## src/rtl/srio_initiator_arbiter_pkg.sv

```systemverilog
// srio_initiator_arbiter_pkg: shared SRIO scheduler state, descriptor and length rule
package srio_initiator_arbiter_pkg;
   localparam int MAX_BYTES        = 256;
   localparam int UCFG_DEST_ADDR_W = 34;
   typedef enum logic [2:0] {
      IDLE, LATCH, LAUNCH, WAIT_RISE, WAIT_FALL, DB_LAUNCH, DB_WAIT, DONE
   } srio_state_e;
   typedef struct packed {
      logic [7:0]                  dest_id;
      logic [31:0]                 src_addr;
      logic [UCFG_DEST_ADDR_W-1:0] dest_addr;
      logic [8:0]                  byte_count;
      logic                        db;
      logic [15:0]                 db_info;
   } srio_desc_t;
   function automatic logic byte_count_ok(input logic [8:0] bc);
      return (bc != 9'd0) && (bc <= 9'(MAX_BYTES));
   endfunction
endpackage

```

## src/rtl/srio_initiator_arbiter_rr.sv

```systemverilog
// rr_arbiter_onehot: combinational round-robin pick of the first request after ptr
module rr_arbiter_onehot #(
   parameter int NUM_REQ = 4
) (
   input  logic [NUM_REQ-1:0]         req,
   input  logic [$clog2(NUM_REQ)-1:0] ptr,
   output logic [NUM_REQ-1:0]         gnt,
   output logic [$clog2(NUM_REQ)-1:0] idx,
   output logic                       any
);
   localparam int IW = $clog2(NUM_REQ);
   logic [IW-1:0] j;
   always_comb begin
      idx = '0;
      j   = '0;
      for (int k = NUM_REQ; k >= 1; k--) begin
         j = IW'((int'(ptr) + k) % NUM_REQ);
         if (req[j]) idx = j;
      end
      any = |req;
      gnt = any ? NUM_REQ'(1) << idx : '0;
   end
endmodule

```

## src/rtl/srio_initiator_arbiter.sv

```systemverilog
// srio_initiator_arbiter: round-robin sharing of the SRIO initiator ucfg port between requesters
module srio_initiator_arbiter
   import srio_initiator_arbiter_pkg::*;
#(
   parameter int NUM_REQ     = 4,
   parameter int TIMEOUT_CYC = 1024
) (
   input  logic                        sys_clk,
   input  logic                        sys_rst_n,
   input  logic [NUM_REQ-1:0]          req_valid,
   input  logic [8*NUM_REQ-1:0]        req_dest_id,
   input  logic [32*NUM_REQ-1:0]       req_src_addr,
   input  logic [34*NUM_REQ-1:0]       req_dest_addr,
   input  logic [9*NUM_REQ-1:0]        req_byte_count,
   input  logic [NUM_REQ-1:0]          req_db,
   input  logic [16*NUM_REQ-1:0]       req_db_info,
   output logic [NUM_REQ-1:0]          req_ack,
   output logic [NUM_REQ-1:0]          req_done,
   output logic [NUM_REQ-1:0]          req_err,
   output logic [7:0]                  ucfg_dest_id,
   output logic [31:0]                 ucfg_src_start_addr,
   output logic [UCFG_DEST_ADDR_W-1:0] ucfg_dest_start_addr,
   output logic [8:0]                  ucfg_byte_count,
   output logic [15:0]                 ucfg_db_info,
   output logic                        ucfg_wr_n,
   output logic                        ucfg_normal_trigger,
   output logic                        ucfg_db_trigger,
   input  logic                        srio_initial_busy,
   input  logic                        srio_db_resp,
   output logic [31:0]                 xfer_count,
   output logic [15:0]                 timeout_count
);
   localparam int IW = $clog2(NUM_REQ);
   localparam int TW = $clog2(TIMEOUT_CYC + 1);

   srio_state_e   state_q, state_d;
   srio_desc_t    desc_q, desc_d, cand;
   srio_desc_t    descs [NUM_REQ];
   logic [IW-1:0] rr_ptr_q, rr_ptr_d, g_q, g_d, gidx;
   logic [TW-1:0] tmr_q, tmr_d;
   logic [31:0]   xfer_count_q, xfer_count_d;
   logic [15:0]   timeout_count_q, timeout_count_d;
   logic [NUM_REQ-1:0] gnt;
   logic          any, in_wait;

   for (genvar i = 0; i < NUM_REQ; i++) begin : g_unpack
      assign descs[i] = '{dest_id:    req_dest_id[8*i +: 8],
                          src_addr:   req_src_addr[32*i +: 32],
                          dest_addr:  req_dest_addr[34*i +: 34],
                          byte_count: req_byte_count[9*i +: 9],
                          db:         req_db[i],
                          db_info:    req_db_info[16*i +: 16]};
   end

   rr_arbiter_onehot #(.NUM_REQ(NUM_REQ)) u_rr (
      .req(req_valid), .ptr(rr_ptr_q), .gnt(gnt), .idx(gidx), .any(any)
   );

   assign cand = descs[gidx];
   assign in_wait = (state_q == WAIT_RISE) || (state_q == WAIT_FALL) || (state_q == DB_WAIT);

   always_comb begin
      state_d             = state_q;
      desc_d              = desc_q;
      rr_ptr_d            = rr_ptr_q;
      g_d                 = g_q;
      tmr_d               = tmr_q - TW'(1);
      xfer_count_d        = xfer_count_q;
      timeout_count_d     = timeout_count_q;
      req_ack             = '0;
      req_done            = '0;
      req_err             = '0;
      ucfg_normal_trigger = 1'b0;
      ucfg_db_trigger     = 1'b0;
      case (state_q)
         IDLE:      state_d = |req_valid ? LATCH : IDLE;
         LATCH: begin
            state_d = IDLE;
            req_ack = gnt;
            if (any && byte_count_ok(cand.byte_count)) begin
               desc_d  = cand;
               g_d     = gidx;
               state_d = LAUNCH;
            end else if (any) begin
               req_err  = gnt;
               rr_ptr_d = gidx;
            end
         end
         LAUNCH: begin
            ucfg_normal_trigger = 1'b1;
            state_d             = WAIT_RISE;
            tmr_d               = TW'(TIMEOUT_CYC - 1);
         end
         WAIT_RISE: if (srio_initial_busy) begin
            state_d = WAIT_FALL;
            tmr_d   = TW'(TIMEOUT_CYC - 1);
         end
         WAIT_FALL: if (!srio_initial_busy) state_d = desc_q.db ? DB_LAUNCH : DONE;
         DB_LAUNCH: begin
            ucfg_db_trigger = 1'b1;
            state_d         = DB_WAIT;
            tmr_d           = TW'(TIMEOUT_CYC - 1);
         end
         DB_WAIT:   if (srio_db_resp) state_d = DONE;
         DONE: begin
            req_done     = NUM_REQ'(1) << g_q;
            xfer_count_d = xfer_count_q + 32'd1;
            rr_ptr_d     = g_q;
            state_d      = IDLE;
         end
         default:   state_d = IDLE;
      endcase
      // A wait that is still unmet when its counter hits zero abandons the transfer
      if (in_wait && state_d == state_q && tmr_q == '0) begin
         req_err         = NUM_REQ'(1) << g_q;
         timeout_count_d = (timeout_count_q == 16'hFFFF) ? timeout_count_q : timeout_count_q + 16'd1;
         rr_ptr_d        = g_q;
         state_d         = IDLE;
      end
   end

   always_ff @(posedge sys_clk or negedge sys_rst_n) begin
      if (!sys_rst_n) begin
         state_q         <= IDLE;
         desc_q          <= '0;
         rr_ptr_q        <= IW'(NUM_REQ - 1);
         g_q             <= '0;
         tmr_q           <= '0;
         xfer_count_q    <= '0;
         timeout_count_q <= '0;
      end else begin
         state_q         <= state_d;
         desc_q          <= desc_d;
         rr_ptr_q        <= rr_ptr_d;
         g_q             <= g_d;
         tmr_q           <= tmr_d;
         xfer_count_q    <= xfer_count_d;
         timeout_count_q <= timeout_count_d;
      end
   end

   assign ucfg_dest_id         = desc_q.dest_id;
   assign ucfg_src_start_addr  = desc_q.src_addr;
   assign ucfg_dest_start_addr = desc_q.dest_addr;
   assign ucfg_byte_count      = desc_q.byte_count;
   assign ucfg_db_info         = desc_q.db_info;
   assign ucfg_wr_n            = 1'b0;
   assign xfer_count           = xfer_count_q;
   assign timeout_count        = timeout_count_q;
endmodule

```

## config.mk

```make
export PLATFORM = asap7
export DESIGN_NAME = srio_initiator_arbiter
export DESIGN_NICKNAME = d
export VERILOG_FILES = /design/src/rtl/srio_initiator_arbiter_pkg.sv /design/src/rtl/srio_initiator_arbiter_rr.sv /design/src/rtl/srio_initiator_arbiter.sv
export SDC_FILE = /design/constraint.sdc
export NUM_CORES = 1
export LEC_CHECK = 0
export BUFFER_PORTS_ARGS = -buffer_cell BUFx4_ASAP7_75t_R
export CELL_PAD_IN_SITES_DETAIL_PLACEMENT = 0
export CELL_PAD_IN_SITES_GLOBAL_PLACEMENT = 1
export CORE_MARGIN = 0.75
export CORE_UTILIZATION = 41
export CORNER = BC
export DETAILED_ROUTE_END_ITERATION = 6
export GPL_TIMING_DRIVEN = 0
export PLACE_DENSITY = 0.95
export SYNTH_ARGS = -nofsm -noshare
export SYNTH_HDL_FRONTEND = slang
export SYNTH_SLANG_ARGS = --single-unit
```

## constraint.sdc

```tcl
# times in ps, capacitances in fF
create_clock -name sys_clk -period 1017 [get_ports sys_clk]
set_input_delay 152.55 -clock sys_clk [delete_from_list [all_inputs] [get_ports sys_clk]]
set_output_delay 152.55 -clock sys_clk [all_outputs]
set_load 0.5 [all_outputs]
```

# Word-level counts from Yosys, hierarchy flattened
# Cells that the tools add are included.
# totals
regBits	166
input_bits	408
output_inout_bits	162
wordCells	93
# op_classes
addsub	7
magnitude_cmp	6
n_eq_ne	11
shifts	2
n_mux	38
bitwise_logic	2
reduce_logical	15
# ops
operator	n
$bmux 100 s2	1
$mux 100	2
$add 32x1->32 const B	1
$mux 4	7
$pmux 3 s8	1
$pmux 11 s2	1
$mux 2	9
$add 16x1->16 const B	1
$eq 16x16->1 const B	1
$eq 3x3->1 const B	4
$lt 2x3->1 const B	4
$mux 3	4
$logic_not 11->1	1
$mux 11	1
$sub 11x1->11 const B	1
$le 9x9->1 const B	1
$reduce_bool 9->1	1
$bmux 1 s2	4
$shl 1x2->4 const A	2
$mux 1	7
$eq 3x2->1 const B	2
$ne 3x3->1 const B	2
$add 2x1->2 const B	2
$add 2x2->2 const B	2
14 further kinds	19

# Depth between registers and ports, before layout
# Gate-level depths: netlist of the first run.
# logic_depth
ltp_word	21
mapped_depth	12
mapped_depth_nobuf	9

# Modules after synthesis
# A second synthesis of the first run with hierarchy kept.
# unflattened
cells_unflattened	1570
hier_area_um2	185.501
# by_module_without_submodules
mod	n_inst	cells_per_inst	area_per_inst_um2	seq_area_each_um2
srio_initiator_arbiter	1	1536	182.221	62.927
rr_arbiter_onehot	1	34	3.280	0.000

# Least setup slack after synthesis of the first run
# No wires, ideal clock.
# synth_timing
kind	input port to output port
from	input req_valid[1]
to	output req_err[1]
arrival_ps	399.7
setup_slack_ps	464.7
cell_stages	11
path_buffers	2
path_cell_list	INVx1 > AO221x1 > BUFx3 > AND3x1 > OR4x1 > AO22x1 > OR5x1 > XOR2x2 > BUFx2 > NOR2x1 > AO33x2
# synth_via
elab_chain_len	19
# synth_rtl
element	line	source
start, declared	srio_initiator_arbiter.sv:10	input logic [NUM_REQ-1:0] req_valid,
$bmux 1 s2	srio_initiator_arbiter_rr.sv:18	if (req[j]) idx = j;
$mux 1 (not written as such)	srio_initiator_arbiter_rr.sv:18	
$mux 2 (4 in series)	srio_initiator_arbiter_rr.sv:18	
$not 2->3 (not written as such)	srio_initiator_arbiter.sv:59	assign cand = descs[gidx];
$bmux 100 s2	srio_initiator_arbiter.sv:59	
$mux 100 (not written as such) (2 in series)	srio_initiator_arbiter.sv:59	
$le 9x9->1 / $reduce_bool 9->1 (equally long branches)	srio_initiator_arbiter_pkg.sv:17	return (bc != 9'd0) && (bc <= 9'(MAX_BYTES));
$logic_and 1x1->1	srio_initiator_arbiter_pkg.sv:17	
$logic_and 1x1->1	srio_initiator_arbiter.sv:80	if (any && byte_count_ok(cand.byte_count)) begin
$mux 2	srio_initiator_arbiter.sv:80	
$pmux 3 s8	srio_initiator_arbiter.sv:75	case (state_q)
$eq 3x3->1	srio_initiator_arbiter.sv:114	if (in_wait && state_d == state_q && tmr_q == '0) begin
$logic_and 1x1->1 (2 in series)	srio_initiator_arbiter.sv:114	
$mux 4 (*)	srio_initiator_arbiter.sv:114	
end, declared	srio_initiator_arbiter.sv:19	output logic [NUM_REQ-1:0] req_err,
# Every way passes the cells marked *; elsewhere a longest branch is shown, timed or not. The select of a mux whose other input is x is not followed.

# Worst setup path in the final report of the first run
# layout_timing
from	input req_valid[1]
to	output req_err[2]
# The elaborated chain is that of the path after synthesis.

==> results of run 1 <==
flip-flops by register name (all words and copies together), names as in the netlist:
signal	count
rr_ptr_q	2
state_q	3
ucfg_db_info	16
g_q	2
ucfg_dest_id	8
ucfg_byte_count	9
timeout_count	16
desc_q	1
tmr_q	11
ucfg_src_start_addr	32
ucfg_dest_start_addr	34
xfer_count	32
routing by layer:
metal	global-route usage [%]	vias to the layer above	share of wire (%)
M1	-	6470	-
M2	29.1	8986	31
M3	29.1	1516	47
M4	8.18	394	15
M5	5.45	8	6.4
M6	0	2	0.016
M7	0	-	0.016
cells in the mapped netlist, types with 2 or more instances:
cell,count
AND3x1,307
BUFx2,234
AO21x1,206
INVx1,168
DFFASRHQNx1,166
OA21x2,106
AO221x1,102
XNOR2x2,41
AND2x2,24
OR2x2,20
OR3x1,20
OR4x1,14
NOR2x1,12
OAI21x1,12
NAND2x1,10
AND4x1,9
OR5x1,5
AO22x1,3
AO33x2,3
AOI21x1,3
OA211x2,3
OR3x2,3
AOI221x1,2
AOI22x1,2
XNOR2x1,2
XOR2x2,2
kinds of logic after synthesis:
family          after synthesis  share of synthesized area [%]
buf+inv                     404                           13.7
flops                       166                           34.9
compound gates              443                           26.3
simple gates                427                           21.1
xor+xnor                     45                           4.02
other cells                   2                         0.0485
through the flow:
stage / hold WS, ps / std cells / power [mW] / cell area, µm² / setup WS (ps)
3_3_place_gp: 39.5 / 2374 / 1.53 / 250 / 394
5_1_grt: 41.5 / 2408 / 1.82 / 256 / 378
4_1_cts: 40.4 / 2406 / 1.75 / 255 / 390
3_5_place_dp: 40.1 / 2374 / 1.54 / 250 / 391
6_report: 40.5 / 2408 / 1.75 / 256 / 384
2_1_floorplan: 38.3 / 1652 / 1.22 / 188 / 465
power breakdown:
| group | leakage [nW] | internal (mW) | total (mW) | switching [mW] |
|---|---|---|---|---|
| sequential | 18.5 | 0.327 | 0.361 | 0.0337 |
| combinational | 122 | 0.643 | 1.18 | 0.539 |
| clock | 4.35 | 0.109 | 0.212 | 0.103 |
final timing paths:
kind                                             from                                    to  slack (ps)  cells past startpoint
max in group asynchronous                   sys_rst_n               rr_ptr_q[1]$_DFFE_PN1P_         783                      2
max reg2reg                   rr_ptr_q[1]$_DFFE_PN1P_  ucfg_dest_start_addr[24]$_DFFE_PN0P_         634                     12
max                                      req_valid[1]                            req_err[2]         384                     13
min reg2reg                xfer_count[31]$_DFFE_PN0P_            xfer_count[31]$_DFFE_PN0P_          41                      1
min                        xfer_count[31]$_DFFE_PN0P_            xfer_count[31]$_DFFE_PN0P_          41                      1
min in group asynchronous                   sys_rst_n            xfer_count[31]$_DFFE_PN0P_          98                      1
layout make-up:
type	count	area (µm²)	area share [%]
clock buffer	19	3.67	1.44
buffer	236	17.3	6.76
inverter	168	7.35	2.87
tie	167	7.30	2.85
sequential	166	62.9	24.6
multi-input combinational	915	92.7	36.2
tap	154	4.49	1.75
clock inverter	13	1.59	0.621
timing repair buffer	570	58.6	22.9
==> summary.txt, run 1 <==
Job
  • Max cap viols: 0

Layout
  • Final core occ: 58.8%
  • Share of post-route cells with drive strength above 1: 46.2%
  • Filler Cell Count: 2389
  • Number of diodes: 0
  • Final net count: 2649
  • Area growth syn-to-layout: 41.9%
  • Leading cell types in the layout, fill and taps excluded: 569 x BUFx4, 307 x AND3x1, 235 x BUFx2
  • Most common cell after layout, fill and taps aside: BUFx4

STA
  • Period minus WS final: 633 ps
  • Period Utilization, post-route: 62.3%
  • Final setup viols: 0
  • Worst Tran Pin Value: 146 ps
  • RSZ-0062 raised after global routing: no
  • Slew Limit Fails: 0
  • Setup TNS: 0 ps
  • Endpoints failing hold: 0
  • Layout Skew: 4.17 ps
  • Rel. slew slack: 54.4%
  • Highest clock rate: 1580 MHz

Logic synthesis
  • Number of synthesized register bits: 166
  • Cell taking the most area after synthesis: DFFASRHQNx1
  • Seq/Total Area, Yosys: 34.9%
  • Post-synth top flop: DFFASRHQNx1
  • Synth top area share: 34.9%
  • Warnings, synthesis: 1
  • Synth area leaders: DFFASRHQNx1 35%, AND3x1 15%, AO21x1 10%
  • Unique masters post-synth: 34
  • Cells after synthesis: 1487
  • Avg Inst Size Synth: 0.121 µm²
  • Fraction of registers with async set/reset: 100%
  • Post-Syn Area: 180 µm²

Critical path
  • Crit end category: output pin
  • Worst setup SP type: input port
  • WP buf/inv: 5
  • Critical-path cell list: BUFx4, INVx1, AO221x1, NAND2x1, BUFx2, AO21x1, OA21x2, OR5x1, XOR2x2, BUFx2, NOR2x1, AO33x2, BUFx4
  • Slowest-stage cell, CP: XOR2x2
  • Maximum fanout along the worst path: 10
  • Slowest stage delay, CP: 38 ps
  • CP arrival: 481 ps
  • Worst EP required: 864 ps
  • CP delay by family, top: buffers and inverters
  • Critical Setup Path Class: input port to output pin

Global route
  • Gr usage total: 14.6%
  • First-pass GRT wire length: 9.13 mm
  • Largest net degree at the start of global routing: 167
  • Vias in the first global route: 16761
  • Remaining global-route overflow: 0

Placement
  • Dpl hpwl: 5.14 mm
  • GPL Wtd Cong: 0.654
  • IO buf count: 568

Worst hold path
  • Hold WC Path Type: flip-flop to flip-flop

Detailed routing
  • Via count: 17376
  • DR vias/cell: 7.22
  • Drt wl/cell: 2.58 µm
  • Final WL: 6.20 mm
  • Wl on M2: 1.95 mm
  • M4 Routed Length: 949 µm
  • First-pass iteration count of the detailed router: 6
  • Antenna-violating nets left: 0
  • Routed wl M3: 2.91 mm
  • Post-route DRC: 0
  • Drt first-iter violations: 454

Clock tree
  • CTS root buf: BUFx4
  • Post-CTS Setup Inserts: 0
  • CTS Buffer Depth: 2
  • Clock transition at path regs: 13 ps
  • Clk sinks: 166
  • TritonCTS clock tree: built
  • Hold buffers post-CTS: 0
  • Cts repair resizes: 0
  • CTS H-Tree Depth: 4
  • Worst-Skew Late Latency: 66 ps
  • CTS Buf Count: 17

Floorplanning
  • Core area: 436 µm²
  • Initial Utilization: 41.4%
  • Die Ht: 22.5 µm
  • Num ports: 570
  • Die Wd: 22.5 µm
  • Std cell rows: 77
  • Die area: 505 µm²

Outcome
  • Outcome: finished clean

Pwr
  • Power Dens Cells: 6850 mW/mm²
  • P_leak: 145 nW
  • VDD IR max: 2120 µV
No activity file was read; power rests on OpenSTA's default activity.
==> run 2: changes to the inputs <==
--- a/config.mk
+++ b/config.mk
@@ -9,7 +9,7 @@
 export CELL_PAD_IN_SITES_DETAIL_PLACEMENT = 0
 export CELL_PAD_IN_SITES_GLOBAL_PLACEMENT = 1
 export CORE_MARGIN = 0.75
-export CORE_UTILIZATION = 41
+export CORE_UTILIZATION = 38
 export CORNER = BC
 export DETAILED_ROUTE_END_ITERATION = 6
 export GPL_TIMING_DRIVEN = 0
==> constraint.sdc (replaced) <==
# times in ps, capacitances in fF
create_clock -name sys_clk -period 595 [get_ports sys_clk]
set_input_delay 89.25 -clock sys_clk [delete_from_list [all_inputs] [get_ports sys_clk]]
set_output_delay 89.25 -clock sys_clk [all_outputs]
set_load 0.5 [all_outputs]
==> run 2 against run 1 <==
  * Non-clock buffer count stayed put
  * Cell count grew 0.25%
  * Register-to-register slack got worse by 420 ps
  * Worst hold slack got worse by 2.2 ps
  * First-iteration DRC count shrank 11%
  * Cell area is 1.3% higher
  * Utilization is 3.6 points lower
  * Total power is 79% higher
  * Setup slack lost 310 ps
  * Sequential share of layout area down 0.30 points
  * Clock skew is 2.5 ps higher
  * Critical endpoint unchanged
==> summary.txt, run 2 (same netlist as run 1, synthesis figures left out) <==
Critical path
  • Critical Setup Path Class: flip-flop to output pin (was input port to output pin)
  • Crit path capture: req_err[2] (unchanged)
  • CP delay by family, top: buffers and inverters (unchanged)
  • R2R Setup Slk: 209 ps (was 634 ps)
  • Worst path most repeated cell: BUFx2
  • R2R cell count: 12 (unchanged)
  • Slowest-stage cell, CP: DFFASRHQNx1 (was XOR2x2)
  • CP arrival: 429 ps (was 481 ps)
  • Worst setup SP type: flip-flop (was input port)
  • Maximum fanout along the worst path: 10 (unchanged)
  • Critical path depth: 12 (was 13)
  • WP buf/inv: 4 (was 5)
  • Slowest stage delay, CP: 38 ps (about the same)
  • R2r endpoint: ucfg_src_start_addr[25]$_DFFE_PN0P_ (was ucfg_dest_start_addr[24]$_DFFE_PN0P_)
  • Crit path launch: rr_ptr_q[1]$_DFFE_PN1P_ (was req_valid[1])
  • R2R Path Start: rr_ptr_q[1]$_DFFE_PN1P_ (unchanged)
  • Worst EP required: 506 ps (was 864 ps)
  • Critical-path cell list: BUFx2, AO221x1, BUFx3, AND3x1, OR4x1, AO22x1, OR5x1, XOR2x2, BUFx2, NOR2x1, AO33x2, BUFx4 (was BUFx4, INVx1, AO221x1, NAND2x1, BUFx2, AO21x1, OA21x2, OR5x1, XOR2x2, BUFx2, NOR2x1, AO33x2, BUFx4)
  • Crit end category: output pin (unchanged)

Placement
  • Dpl hpwl: 5.09 mm (was 5.14 mm)
  • IO buf count: 568 (unchanged)
  • Dpl cells: 2380 (was 2374)
  • GPL Wtd Cong: 0.608 (was 0.654)

Global route
  • Gr usage total: 13.6% (was 14.6%)
  • M4 usage: 7.11% (was 8.18%)
  • Vias in the first global route: 16598 (was 16761)
  • M3 GRT Util: 27.6% (was 29.1%)
  • Largest net degree at the start of global routing: 167 (unchanged)
  • Global routing's busiest layer: M2 (was M3)
  • M2 GRT Util: 27.8% (was 29.1%)
  • First-pass GRT wire length: 9.07 mm (was 9.13 mm)
  • Remaining global-route overflow: 0 (unchanged)

STA
  • Final setup viols: 0 (unchanged)
  • Period minus WS final: 518 ps
  • Highest clock rate: 1930 MHz
  • Hold WS: 38.3 ps (was 40.5 ps)
  • Layout Skew: 6.63 ps (was 4.17 ps)
  • RSZ-0062 raised after global routing: no (unchanged)
  • Period Utilization, post-route: 87.1%
  • Setup TNS: 0 ps (unchanged)
  • Slew Limit Fails: 0 (unchanged)
  • Rel. slew slack: 58.8% (was 54.4%)
  • Endpoints failing hold: 0 (unchanged)
  • Worst Tran Pin Value: 132 ps (was 146 ps)

Floorplanning
  • Std cell rows: 80 (was 77)
  • Die area: 542 µm² (was 505 µm²)
  • Die Wd: 23.3 µm (was 22.5 µm)
  • Core area: 470 µm² (was 436 µm²)
  • Die Ht: 23.3 µm (was 22.5 µm)
  • Initial Utilization: 38.4% (was 41.4%)
  • Num ports: 570 (unchanged)

Clock tree
  • Post-CTS Setup Inserts: 0 (unchanged)
  • Clk sinks: 166 (unchanged)
  • Hold buffers post-CTS: 0 (unchanged)
  • CTS root buf: BUFx8 (was BUFx4)
  • CTS Buf Count: 17 (unchanged)
  • Cts repair resizes: 0 (unchanged)
  • CTS Buffer Depth: 2 (unchanged)
  • TritonCTS clock tree: built (unchanged)
  • CTS H-Tree Depth: 4 (unchanged)
  • Worst-Skew Late Latency: 64 ps (was 66 ps)
  • Clock transition at path regs: 12 ps (was 13 ps)

Layout
  • Final net count: 2649 (unchanged)
  • Area growth syn-to-layout: 43.7% (was 41.9%)
  • Max reg flops: 34 (unchanged)
  • Number of diodes: 0 (unchanged)
  • Share of post-route cells with drive strength above 1: 46.2% (unchanged)
  • Most common cell after layout, fill and taps aside: BUFx4 (unchanged)
  • Filler Cell Count: 2560 (was 2389)
  • Fin cells: 2414 (was 2408)
  • Leading cell types in the layout, fill and taps excluded: 568 x BUFx4, 307 x AND3x1, 234 x BUFx2 (was 569 x BUFx4, 307 x AND3x1, 235 x BUFx2)

Detailed routing
  • Final WL: 6.25 mm (was 6.20 mm)
  • DR vias/cell: 7.25 (was 7.22)
  • Post-route DRC: 0 (unchanged)
  • First-pass iteration count of the detailed router: 6 (unchanged)
  • Via count: 17492 (was 17376)
  • Antenna-violating nets left: 0 (unchanged)
  • Drt wl/cell: 2.59 µm (was 2.58 µm)
  • Drt first-iter violations: 405 (was 454)

Pwr
  • VDD IR max: 5090 µV (was 2120 µV)
  • Power Dens Cells: 12100 mW/mm² (was 6850 mW/mm²)
  • Total design power: 3.14 mW (was 1.75 mW)
  • P_leak: 147 nW (was 145 nW)

Job
  • Max cap viols: 0 (unchanged)

Outcome
  • Outcome: finished clean (unchanged)

Worst hold path
  • Hold WC Path Type: input port to asynchronous set/reset pin (was flip-flop to flip-flop)
-- run 2: how the worst min path moves through the flow --
stage / end / from
floorplan: xfer_count[31]$_DFFE_PN0P_ / xfer_count[31]$_DFFE_PN0P_
global placement: xfer_count[31]$_DFFE_PN0P_ / xfer_count[31]$_DFFE_PN0P_
detailed placement: xfer_count[31]$_DFFE_PN0P_ / xfer_count[31]$_DFFE_PN0P_
CTS: xfer_count[31]$_DFFE_PN0P_ / xfer_count[31]$_DFFE_PN0P_
global route: xfer_count[25]$_DFFE_PN0P_ / sys_rst_n
finish: xfer_count[23]$_DFFE_PN0P_ / sys_rst_n
-- run 2: power breakdown --
| group | internal (mW) | switching [mW] |
|---|---|---|
| Clock | 0.278 | 0.213 |
| Sequential | 0.560 | 0.0582 |
| Combinational | 1.10 | 0.930 |
| Total | 1.94 | 1.20 |
-- run 2: stage by stage --
step | area [µm²] | worst slack [ps] | util [%]
after floorplan | 188 | 169 | -
after global placement | 250 | 89.5 | 53.2
after detailed placement | 250 | 89.7 | 53.2
after CTS | 259 | 73.9 | 55.0
after global routing | 259 | 62.5 | 55.1
final | 259 | 76.5 | 55.1
-- run 2: layout make-up --
cell class,count,area [µm²],share of cell area (%)
clock inverter,15,2.99,1.15
inverter,168,7.35,2.84
tap,160,4.67,1.80
tie,167,7.30,2.82
buffer,236,17.3,6.67
timing repair buffer,570,58.6,22.6
multi-input combinational,915,92.7,35.8
sequential,166,62.9,24.3
clock buffer,17,5.31,2.05
-- run 2: per-layer routing --
metal / vias up / wire length [µm]
M1: 6470 / -
M2: 9208 / 2010
M3: 1493 / 2980
M4: 319 / 951
M5: 2 / 306
M6: 0 / 0
M7: - / 0
